==> src/rtl/apb_req_pkg.sv <==
// Shared types for the APB requester: FSM states, protection width and the
// response record handed back on the response channel.
package apb_req_pkg;

    localparam int PROT_W     = 3;
    localparam int MAX_DATA_W = 32;

    typedef enum logic [1:0] {
        IDLE   = 2'd0,
        SETUP  = 2'd1,
        ACCESS = 2'd2,
        RESP   = 2'd3
    } state_t;

    // rdata is sized for the widest legal bus; narrower builds use the low bits
    typedef struct packed {
        logic [MAX_DATA_W-1:0] rdata;
        logic                  err;
        logic                  timeout;
    } rsp_t;

endpackage

==> src/rtl/apb_wait_timer.sv <==
// Access-phase wait-state counter; expired flags the last permitted wait cycle
// so the requester can abort on the same edge.
module apb_wait_timer #(
    parameter int TIMEOUT = 16
) (
    input  logic pclkg,
    input  logic preset,
    input  logic clear,
    input  logic enable,
    output logic expired
);

    generate
        if (TIMEOUT == 0) begin : g_off
            assign expired = 1'b0;
        end else begin : g_on
            localparam int CW = $clog2(TIMEOUT + 1);
            // expired is raised while counting the TIMEOUT-th wait cycle
            localparam logic [CW-1:0] LIMIT = CW'(TIMEOUT - 1);

            logic [CW-1:0] cnt;

            always_ff @(posedge pclkg or posedge preset) begin
                if (preset)      cnt <= '0;
                else if (clear)  cnt <= '0;
                else if (enable) cnt <= cnt + 1'b1;
            end

            assign expired = enable && (cnt == LIMIT);
        end
    endgenerate

endmodule

==> src/rtl/apb_req_ctrl.sv <==
// APB3/APB4 requester: turns a valid/ready command stream into single APB
// transfers and returns one response per command, with wait-state timeout.
module apb_req_ctrl
    import apb_req_pkg::*;
#(
    parameter int ADDR_W  = 12,
    parameter int DATA_W  = 32,
    parameter int APB4    = 1,
    parameter int TIMEOUT = 16
) (
    input  logic                pclkg,
    input  logic                preset,

    input  logic                cmd_valid,
    output logic                cmd_ready,
    input  logic                cmd_write,
    input  logic [ADDR_W-3:0]   cmd_addr,
    input  logic [DATA_W-1:0]   cmd_wdata,
    input  logic [DATA_W/8-1:0] cmd_strb,
    input  logic [PROT_W-1:0]   cmd_prot,

    output logic                rsp_valid,
    input  logic                rsp_ready,
    output logic [DATA_W-1:0]   rsp_rdata,
    output logic                rsp_err,
    output logic                rsp_timeout,

    output logic                psel,
    output logic                penable,
    output logic                pwrite,
    output logic [ADDR_W-3:0]   paddr,
    output logic [DATA_W-1:0]   pwdata,
    output logic [DATA_W/8-1:0] pstrb,
    output logic [PROT_W-1:0]   pprot,
    input  logic [DATA_W-1:0]   prdata,
    input  logic                pready,
    input  logic                pslverr
);

    localparam int STRB_W = DATA_W / 8;

    state_t state;
    rsp_t   rsp_q;
    logic   expired;

    apb_wait_timer #(.TIMEOUT(TIMEOUT)) u_wait_timer (
        .pclkg   (pclkg),
        .preset  (preset),
        .clear   (state != ACCESS),
        .enable  ((state == ACCESS) && !pready),
        .expired (expired)
    );

    assign rsp_rdata   = rsp_q.rdata[DATA_W-1:0];
    assign rsp_err     = rsp_q.err;
    assign rsp_timeout = rsp_q.timeout;

    always_ff @(posedge pclkg or posedge preset) begin
        if (preset) begin
            state     <= IDLE;
            cmd_ready <= 1'b0;
            psel      <= 1'b0;
            penable   <= 1'b0;
            pwrite    <= 1'b0;
            paddr     <= '0;
            pwdata    <= '0;
            pstrb     <= '0;
            pprot     <= '0;
            rsp_valid <= 1'b0;
            rsp_q     <= '0;
        end else begin
            case (state)
                IDLE: begin
                    cmd_ready <= 1'b1;
                    if (cmd_valid && cmd_ready) begin
                        cmd_ready <= 1'b0;
                        psel      <= 1'b1;
                        penable   <= 1'b0;
                        pwrite    <= cmd_write;
                        paddr     <= cmd_addr;
                        pwdata    <= cmd_write ? cmd_wdata : '0;
                        // APB3 slaves have no strobes: advertise every lane
                        if (APB4 == 0)      pstrb <= {STRB_W{1'b1}};
                        else if (cmd_write) pstrb <= cmd_strb;
                        else                pstrb <= '0;
                        pprot     <= (APB4 != 0) ? cmd_prot : '0;
                        state     <= SETUP;
                    end
                end
                SETUP: begin
                    penable <= 1'b1;
                    state   <= ACCESS;
                end
                ACCESS: begin
                    // a late pready beats the timeout in the limit cycle
                    if (pready) begin
                        psel          <= 1'b0;
                        penable       <= 1'b0;
                        rsp_q.rdata   <= pwrite ? '0 : MAX_DATA_W'(prdata);
                        rsp_q.err     <= pslverr;
                        rsp_q.timeout <= 1'b0;
                        rsp_valid     <= 1'b1;
                        state         <= RESP;
                    end else if (expired) begin
                        psel          <= 1'b0;
                        penable       <= 1'b0;
                        rsp_q.rdata   <= '0;
                        rsp_q.err     <= 1'b1;
                        rsp_q.timeout <= 1'b1;
                        rsp_valid     <= 1'b1;
                        state         <= RESP;
                    end
                end
                RESP: begin
                    if (rsp_ready) begin
                        rsp_valid <= 1'b0;
                        cmd_ready <= 1'b1;
                        state     <= IDLE;
                    end
                end
                default: state <= IDLE;
            endcase
        end
    end

endmodule
==> config.mk <==
export PLATFORM = asap7
export DESIGN_NAME = apb_req_ctrl
export DESIGN_NICKNAME = d
export VERILOG_FILES = /design/src/rtl/apb_req_pkg.sv /design/src/rtl/apb_wait_timer.sv /design/src/rtl/apb_req_ctrl.sv
export SDC_FILE = /design/constraint.sdc
export NUM_CORES = 1
export LEC_CHECK = 0
export ABC_AREA = 1
export BUFFER_PORTS_ARGS = -buffer_cell BUFx3_ASAP7_75t_R
export CELL_PAD_IN_SITES_DETAIL_PLACEMENT = 1
export CELL_PAD_IN_SITES_GLOBAL_PLACEMENT = 1
export CORE_ASPECT_RATIO = 1.5
export CORE_MARGIN = 0.5
export CORE_UTILIZATION = 36
export CORNER = TC
export DETAILED_ROUTE_END_ITERATION = 8
export PLACE_DENSITY_LB_ADDON = 0.2
export SLEW_MARGIN = 40
export SYNTH_ARGS = -nofsm -noshare
export SYNTH_HDL_FRONTEND = slang
export SYNTH_SLANG_ARGS = --single-unit
==> constraint.sdc <==
# times in ps, capacitances in fF
create_clock -name pclkg -period 285 [get_ports pclkg]
set_input_delay 28.5 -clock pclkg [delete_from_list [all_inputs] [get_ports pclkg]]
set_output_delay 28.5 -clock pclkg [all_outputs]
set_load 2 [all_outputs]
==> metrics.md, run 1 <==
| Metric | Value |
|---|---|
| Postcts setup bufs | 0 |
| CTS Sinks | 95 |
| Setup_tns | 0 ps |
| Layout area overhead | 51.59% |
| Worst EP required | 343 ps |
| IO Port Bufs | 175 |
| Post-synthesis register bit count | 95 |
| CTS tree | built |
| Die ar. | 207.1 um^2 |
| Final ANT Viol Nets | 0 |
| CP Buf/Inv Count | 3 |
| Syn avg cell area | 0.1533 um^2 |
| Yosys cell types | 24 |
| Largest net degree at the start of global routing | 72 |
| Root Driver | BUFx4 |
| Top cells by area, synth | DFFASRHQNx1, AO22x1, INVx1, OAI21x1, AND3x1 |
| Global-route usage over all layers | 9.863% |
| H-Tree Depth | 3 |
| Sequential share of the synthesized area | 55.93% |
| Worst Setup EP | rsp_rdata[25] |
| Pre-CTS WS | 14.30 ps |
| Most common cell after layout, fill and taps aside | BUFx3 |
| Worst hold path type | in -> reg |
| Initial core utilization | 36.62% |
| TritonCTS Buffers | 9 |
| Fin crit period | 277.4 ps |
| DR vias | 5340 |
| P_leak | 0.07019 uW |
| WL/cell | 1.729 um |
| Reg2reg start | state[1] |
| CP top delay family | flip-flops |
| Final period utilization | 97.33% |
| Most frequent CP cell | INVx3 |
| Mapped Area | 64.39 um^2 |
| First-pass DRT Iterations | 3 |
| Hold Startpoint | rsp_ready |
| Most frequent cells in the layout | BUFx3, BUFx2, INVx1, DFFASRHQNx1, TIEHIx1 |
| Crit. Startpoint | state[1] |
| Routability cong. | 0.5536 |
| Filler Cells Inserted | 1321 |
| Ports | 176 |
| Dpl hpwl | 1.035 mm |
| Worst slew pin tran | 100.1 ps |
| Fmax | 3.605 GHz |
| Mapped Cells | 420 |
| Worst R2R Path Depth | 8 |
| # resized after CTS | 0 |
| Clock Skews | 4.436 ps |
| CP max stage delay | 77 ps |
| RSZ-0062 raised after global routing | false |
| Reg2Reg Setup Slack | 8 ps |
| Core Area | 175.8 um^2 |
| Worst r2r dst | rsp_rdata[25] |
| First-pass GRT wire length | 2.618 mm |
| Antenna fix cells | 0 |
| DRC errors left | 0 |
| Skew-Pair Late Insertion Delay | 65 ps |
| Iter 0 DRT Violations | 84 |
| Area share of the leading cell type in the synthesized netlist | 55.93% |
| Crit. End Element | flop |
| Max-slew headroom | 68.70% |
| Overflow after GRT | 0 |
| PwrDens | 18800 nW/um^2 |
| Clk slew on worst S/H paths | 28 ps |
| Die H | 17.38 um |
| Vias in the first global route | 5512 |
| Worst Path Arrival | 336 ps |
| Share of cells above drive strength 1 | 43.60% |
| Status | finished clean |
| Cell Rows | 60 |
| Critical path class | reg -> reg |
| Max cap viols | 0 |
| Ys Warns | 1 |
| DRT Wirelength | 1.639 mm |
| Critical-path top delay cell | DFFASRHQNx1 |
| Cell breakdown of the critical path | INVx3 > NAND2x2 > NOR2x1 > AOI21x1 > INVx3 > BUFx10 > NAND2x1 > OAI21x1 |
| Clock Tree Buf Depth | 2 |
| Layout net count | 912 |
| Die X | 11.92 um |
| Hold Fails Final Rpt | 0 |
| Worst Path Max Fanout | 37 |
| Startpoint types | flop |
| Final setup fails | 0 |
| Final setup margin | 7.596 ps |
| Via density | 5.633 |
| Area leader, netlist | DFFASRHQNx1 |
| Peak VDD IR | 0.007170 V |
| Critical Path Stages | 8 |
| Fin. max-slew vios | 0 |
per-layer routing:
| layer | vias up | wire length [um] | GRT usage, % | part of all wire [%] |
|---|---|---|---|---|
| M1 | 2026 | - | - | - |
| M2 | 2929 | 559 | 20.26 | 34 |
| M3 | 296 | 874 | 21.52 | 53 |
| M4 | 89 | 143 | 3.394 | 8.7 |
| M5 | 0 | 62 | 2.859 | 3.8 |
| M6 | 0 | 0 | 0 | 0 |
| M7 | - | 0 | 0 | 0 |
synthesized netlist by cell type (all sizes together):
library cell and instances:
NOR3 2, AO221 1, OR3 1, AOI22 1, INV 102, AND2 5
AOI21 3, AND3 37, AO22 36, AO21 19, TIEHI 1, OR2 1
OAI21 35, NOR2 19, NAND3 1, NAND2 38, OA21 1, BUF 22
DFFASRHQN 95
cells by family after synthesis:
| logic type | after synthesis | synth area share, % |
|---|---|---|
| AO/OA/AOI/OAI | 96 | 17.41 |
| buffers and inverters | 124 | 10.85 |
| flip-flops | 95 | 55.93 |
| other | 1 | 0.06793 |
| AND/OR/NAND/NOR | 104 | 15.74 |
layout make-up:
type,count,area [um^2],area share (%)
clock buffers,11,1.166,1.195
well taps,120,3.499,3.585
clock inverters,4,0.3791,0.3884
tie cells,95,4.155,4.258
multi-input cells,200,21.35,21.87
flip-flops and latches,95,36.01,36.90
inverters,102,4.578,4.691
repair buffers,321,26.46,27.11
how the worst min path moves through the flow:
stage | cells after the start | slack [ps] | to
floorplan | 2 | 34 | rsp_err
global placement | 2 | 44 | pwdata[19]
detailed placement | 2 | 44 | pwdata[19]
CTS | 3 | 2 | cmd_ready
global route | 3 | 1 | cmd_ready
finish | 3 | 3 | cmd_ready
registers in the layout (all words and copies together), names as in the netlist:
name and flops:
state 2, rsp_timeout 1, u_wait_timer.g_on.cnt 5, paddr 10
cmd_ready 1, psel 1, pstrb 4, penable 1
pwrite 1, pwdata 32, rsp_valid 1, rsp_rdata 32
pprot 3, rsp_err 1
what timing repair did:
action / CTS / global route
endpoints found under the setup margin: 0 / 0
hold buffers: 135 / 0
hold endpoints to repair: 109 / 0
power breakdown:
| part | switching [uW] | total (uW) | internal (uW) |
|---|---|---|---|
| clock network | 136 | 216 | 80.0 |
| registers | 111 | 719 | 607 |
| logic | 459 | 901 | 442 |
| total | 706 | 1840 | 1130 |
tightest hold or removal path: stages:
cell and delay [ps]:
BUFx2 16, BUFx3 18, AO221x1 23
stage by stage:
| step | cell area, um^2 | hold slack [ps] | util, % | power, uW | cells |
|---|---|---|---|---|---|
| 4_1_cts | 97.60 | 2.138 | 55.51 | 1836 | 948 |
| 2_1_floorplan | 68.50 | 34.02 | - | 1270 | 514 |
| 5_1_grt | 97.60 | 1.009 | 55.51 | 1902 | 948 |
| 6_report | 97.60 | 3.133 | 55.51 | 1835 | 948 |
| 3_5_place_dp | 86.21 | 43.77 | 49.03 | 1596 | 798 |
| 3_3_place_gp | 86.21 | 43.79 | 49.03 | 1584 | 798 |
Power figures use the tool's default switching activity.
==> run 2, diff against run 1 <==
--- a/config.mk
+++ b/config.mk
@@ -15,4 +15,5 @@
 export CORNER = TC
 export DETAILED_ROUTE_END_ITERATION = 8
+export GPL_TIMING_DRIVEN = 0
 export PLACE_DENSITY_LB_ADDON = 0.2
 export SLEW_MARGIN = 40
==> constraint.sdc (replaced) <==
# times in ps, capacitances in fF
create_clock -name pclkg -period 285 [get_ports pclkg]
set_input_delay 42.75 -clock pclkg [delete_from_list [all_inputs] [get_ports pclkg]]
set_output_delay 42.75 -clock pclkg [all_outputs]
set_load 2 [all_outputs]
==> metrics.md, run 2 (synthesis results as in run 1) <==
| Metric | Value |
|---|---|
| Root Driver | BUFx4 |
| Reg2Reg Setup Slack | 13 ps |
| CP max stage delay | 79 ps |
| Placed cells | 811 |
| Hold Slack | 5.605 ps |
| Vias in the first global route | 5265 |
| P_leak | 0.06839 uW |
| WL/cell | 1.768 um |
| Setup_tns | 0 ps |
| Status | finished clean |
| Startpoint types | flop |
| Layout area overhead | 45.99% |
| Wire length on M4 | 145 um |
| Initial core utilization | 36.62% |
| Antenna fix cells | 0 |
| Critical-path top delay cell | DFFASRHQNx1 |
| Wl on M2 | 502 um |
| Peak VDD IR | 0.008117 V |
| Hold Fails Final Rpt | 0 |
| DR vias | 4969 |
| TritonCTS Buffers | 9 |
| Worst Path Arrival | 320 ps |
| Worst r2r dst | rsp_rdata[11] |
| CTS tree | built |
| Global-route usage over all layers | 9.437% |
| Ports | 176 |
| Fin crit period | 271.8 ps |
| DRC errors left | 0 |
| Overflow after GRT | 0 |
| DRT Wirelength | 1.563 mm |
| Layout net count | 847 |
| Core Area | 175.8 um^2 |
| Worst EP required | 333 ps |
| Critical path class | reg -> reg |
| Final period utilization | 95.36% |
| Final setup fails | 0 |
| Most frequent cells in the layout | BUFx3, INVx1, DFFASRHQNx1, TIEHIx1, BUFx2 |
| Fin. max-slew vios | 0 |
| Finished Core Util | 53.46% |
| Most common cell after layout, fill and taps aside | BUFx3 |
| Worst Setup EP | rsp_rdata[11] |
| Worst Path Max Fanout | 10 |
| RSZ-0062 raised after global routing | false |
| Final ANT Viol Nets | 0 |
| Clock Tree Buf Depth | 2 |
| Max-slew headroom | 75.32% |
| First-pass DRT Iterations | 4 |
| Crit. End Element | flop |
| Dpl hpwl | 1.173 mm |
| Fin cells | 884 |
| Die X | 11.92 um |
| Iter 0 DRT Violations | 49 |
| Clk slew on worst S/H paths | 30 ps |
| H-Tree Depth | 3 |
| Routability cong. | 0.5518 |
| Fmax | 3.680 GHz |
| Largest net degree at the start of global routing | 38 |
| Reg2reg start | state[1] |
| Worst slew pin tran | 78.97 ps |
| Crit. Startpoint | state[1] |
| Skew-Pair Late Insertion Delay | 66 ps |
| Worst R2R Path Depth | 9 |
| Cell breakdown of the critical path | INVx3 > NAND2x2 > NOR2x1 > AOI21x1 > INVx3 > BUFx12f > BUFx12f > NAND2x2 > OAI21x1 |
| Clock Skews | 4.294 ps |
| First-pass GRT wire length | 2.488 mm |
| Worst hold path type | in -> reg |
| PwrDens | 19900 nW/um^2 |
| Die H | 17.38 um |
| M3 WL | 839 um |
| IO Port Bufs | 175 |
| Cell Rows | 60 |
| CTS Sinks | 95 |
| Die ar. | 207.1 um^2 |
| Via density | 5.621 |
| Share of cells above drive strength 1 | 38.87% |
| Max cap viols | 0 |
run 2: cell types whose count changed in the layout (fill, tap and decap cells not counted), sizes merged:
cell,before,now
BUF,332,267
INV,106,107
run 2: worst min path at each step:
stage,start,endpoint,slack [ps],depth (start not counted)
final,cmd_wdata[21],pwdata[21],6,3
after global routing,cmd_wdata[17],pwdata[17],2,3
after CTS,cmd_wdata[23],pwdata[23],4,3
after detailed placement,rsp_rdata[9],rsp_rdata[9],57,1
after global placement,rsp_rdata[2],rsp_rdata[2],56,1
after floorplan,pslverr,rsp_err,48,2
run 2: what timing repair did:
action | CTS | global route
endpoints found under the hold margin | 82 | 0
hold buffers | 53 | 0
endpoints found under the setup margin | 32 | 32
setup buffers | 2 | 2
resized for setup | 0 | 0
run 2: area by class of cell:
cell class	count	area [um^2]
fillers	1263	81.84
flip-flops and latches	95	36.01
multi-input cells	200	21.35
repair buffers	234	20.16
inverters	102	4.607
tie cells	95	4.155
well taps	120	3.499
plain buffers	22	2.435
clock buffers	11	1.298
clock inverters	5	0.4811
run 2: stage by stage:
step | instance area (um^2) | total power [uW] | worst slack [ps]
after global routing | 94.00 | 1942 | 1.953
after floorplan | 68.51 | 1269 | 16.93
after global placement | 87.32 | 1612 | -5.493
after CTS | 93.82 | 1879 | 0.7950
after detailed placement | 88.00 | 1633 | -10.30
final | 94.00 | 1871 | 13.24
run 2: critical path, delay by kind of cell, from the launching register on:
| family | cells | cell delay, ps |
|---|---|---|
| and+or+nand+nor | 3 | 49 |
| buffers and inverters | 4 | 86 |
| DFF | 1 | 79 |
| AOI/OAI and AO/OA | 2 | 34 |
run 2: metal layers:
layer	vias up	part of all wire, %	GRT usage [%]
M1	1897	-	-
M2	2671	32	18.07
M3	302	54	20.96
M4	99	9.3	3.235
M5	0	4.9	3.622
M6	0	0	0
M7	-	0	0
run 2: power breakdown:
part | internal [uW] | switching (uW) | total (uW)
registers | 607 | 113 | 720
logic | 457 | 460 | 918
clock network | 93.3 | 139 | 233
==> run 3, diff against run 2 <==
CORE_ASPECT_RATIO = 0.5   (was 1.5)
==> metrics.md, run 3 (synthesis results as in run 1) <==
| Metric | Value |
|---|---|
| TritonCTS Buffers | 9 |
| Worst Path Arrival | 315 ps |
| Most common cell after layout, fill and taps aside | BUFx3 |
| Crit. Startpoint | state[1] |
| Worst R2R Path Depth | 9 |
| Worst r2r dst | rsp_rdata[15] |
| RSZ-0062 raised after global routing | false |
| Core Area | 173.0 um^2 |
| Fmax | 3.722 GHz |
| Global-route usage over all layers | 9.251% |
| CTS Sinks | 95 |
| Max cap viols | 0 |
| Clock Skews | 4.967 ps |
| Largest net degree at the start of global routing | 39 |
| Dpl hpwl | 1.053 mm |
| Fin. max-slew vios | 0 |
| Ports | 176 |
| Overflow after GRT | 0 |
| Root Driver | BUFx4 |
| Final setup fails | 0 |
| CTS tree | built |
| DR vias | 5002 |
| Final period utilization | 94.28% |
| Startpoint types | flop |
| DRT Wirelength | 1.511 mm |
| PwrDens | 20290 nW/um^2 |
| WL/cell | 1.818 um |
| Overall Power | 1881 uW |
| Finished Core Util | 53.59% |
| Hold Startpoint | pslverr |
| Routability cong. | 0.5482 |
| Share of cells above drive strength 1 | 38.93% |
| Via density | 6.019 |
| Worst slew pin tran | 66.96 ps |
| Reg2Reg Setup Slack | 16 ps |
| Die X | 19.91 um |
| P_leak | 0.06882 uW |
| Antenna fix cells | 0 |
| Worst EP required | 332 ps |
| Worst Path Max Fanout | 10 |
| Reg2reg start | state[1] |
| Cell Rows | 34 |
| Layout net count | 846 |
| H-Tree Depth | 3 |
| Die H | 10.46 um |
| Skew-Pair Late Insertion Delay | 66 ps |
| Max-slew headroom | 79.08% |
| Clock Tree Buf Depth | 2 |
| Die ar. | 208.2 um^2 |
| Final ANT Viol Nets | 0 |
| First-pass DRT Iterations | 3 |
| Setup_tns | 0 ps |
| Initial core utilization | 37.22% |
| Critical path class | reg -> reg |
| Layout area overhead | 44.00% |
| Filler Cells Inserted | 1258 |
| First-pass GRT wire length | 2.452 mm |
| Fin crit period | 268.7 ps |
| Worst hold path type | in -> reg |
| Hold Fails Final Rpt | 0 |
| Hold-critical path endpoint | rsp_err |
| Clk slew on worst S/H paths | 28 ps |
| Vias in the first global route | 5126 |
| Peak VDD IR | 0.005024 V |
| Most frequent cells in the layout | BUFx3, INVx1, DFFASRHQNx1, TIEHIx1, BUFx2 |
| Crit. End Element | flop |
| IO Port Bufs | 175 |
| Status | finished clean |
| DRC errors left | 0 |
| Hold Crit Depth | 4 |
| Iter 0 DRT Violations | 85 |
-- run 3: cell count changes in the layout (fill, tap and decap cells not counted), sizes merged --
| cell | change |
|---|---|
| BUF | +3 |
| INV | -4 |
-- run 3: report_power, final --
group / internal, uW / switching, uW
registers: 608 / 111
clock network: 118 / 129
logic: 458 / 457
total: 1180 / 697
-- run 3: worst max-delay path, stage by stage, from the launching register on --
cell	delay, ps
DFFASRHQNx1	79
INVx3	21
NAND2x2	15
NOR2x1	23
AOI21x1	21
INVx3	16
BUFx12f	23
BUFx12f	24
NAND2x2	11
OAI21x1	8
-- run 3: worst max-delay path by stage --
stage                     to  slack (ps)  depth (start not counted)
2_1_floorplan   rsp_rdata[0]          17                          7
3_3_place_gp   rsp_rdata[21]          -9                          7
3_5_place_dp   rsp_rdata[21]         -12                          7
4_1_cts             pstrb[2]           5                          6
5_1_grt           pwdata[22]           4                          7
6_report       rsp_rdata[15]          16                          9
-- run 3: cell type report --
type | count | area, um^2 | share of cell area [%]
clock buffers | 15 | 1.823 | 1.966
multi-input cells | 200 | 21.35 | 23.02
flip-flops and latches | 95 | 36.01 | 38.84
tie cells | 95 | 4.155 | 4.482
well taps | 68 | 1.983 | 2.139
clock inverters | 1 | 0.08748 | 0.09435
inverters | 102 | 4.622 | 4.985
repair buffers | 233 | 20.25 | 21.84
plain buffers | 22 | 2.435 | 2.626
-- run 3: routing by layer --
metal | up-vias | routed length [um] | global-route usage [%]
M1 | 1895 | - | -
M2 | 2707 | 574 | 20.42
M3 | 294 | 727 | 18.39
M4 | 106 | 135 | 3.756
M5 | 0 | 75 | 2.957
M6 | 0 | 0 | 0
M7 | - | 0 | 0
-- run 3: stage by stage --
stage,std cells,setup WS (ps),hold slack (ps),area [um^2]
final,831,16.30,7.658,92.71
after global routing,831,3.798,2.166,92.71
after CTS,830,4.927,4.702,92.61
after detailed placement,759,-11.94,54.89,86.61
after global placement,757,-9.403,56.11,85.80
after floorplan,514,16.93,48.27,68.51
-- run 3: repair_timing --
item	in CTS	in global routing
gates cloned	0	0
hold buffers	53	0
setup buffers	2	1
gates resized for setup	0	1
pin swaps	0	0
hold endpoints to repair	73	0
endpoints found under the setup margin	32	35
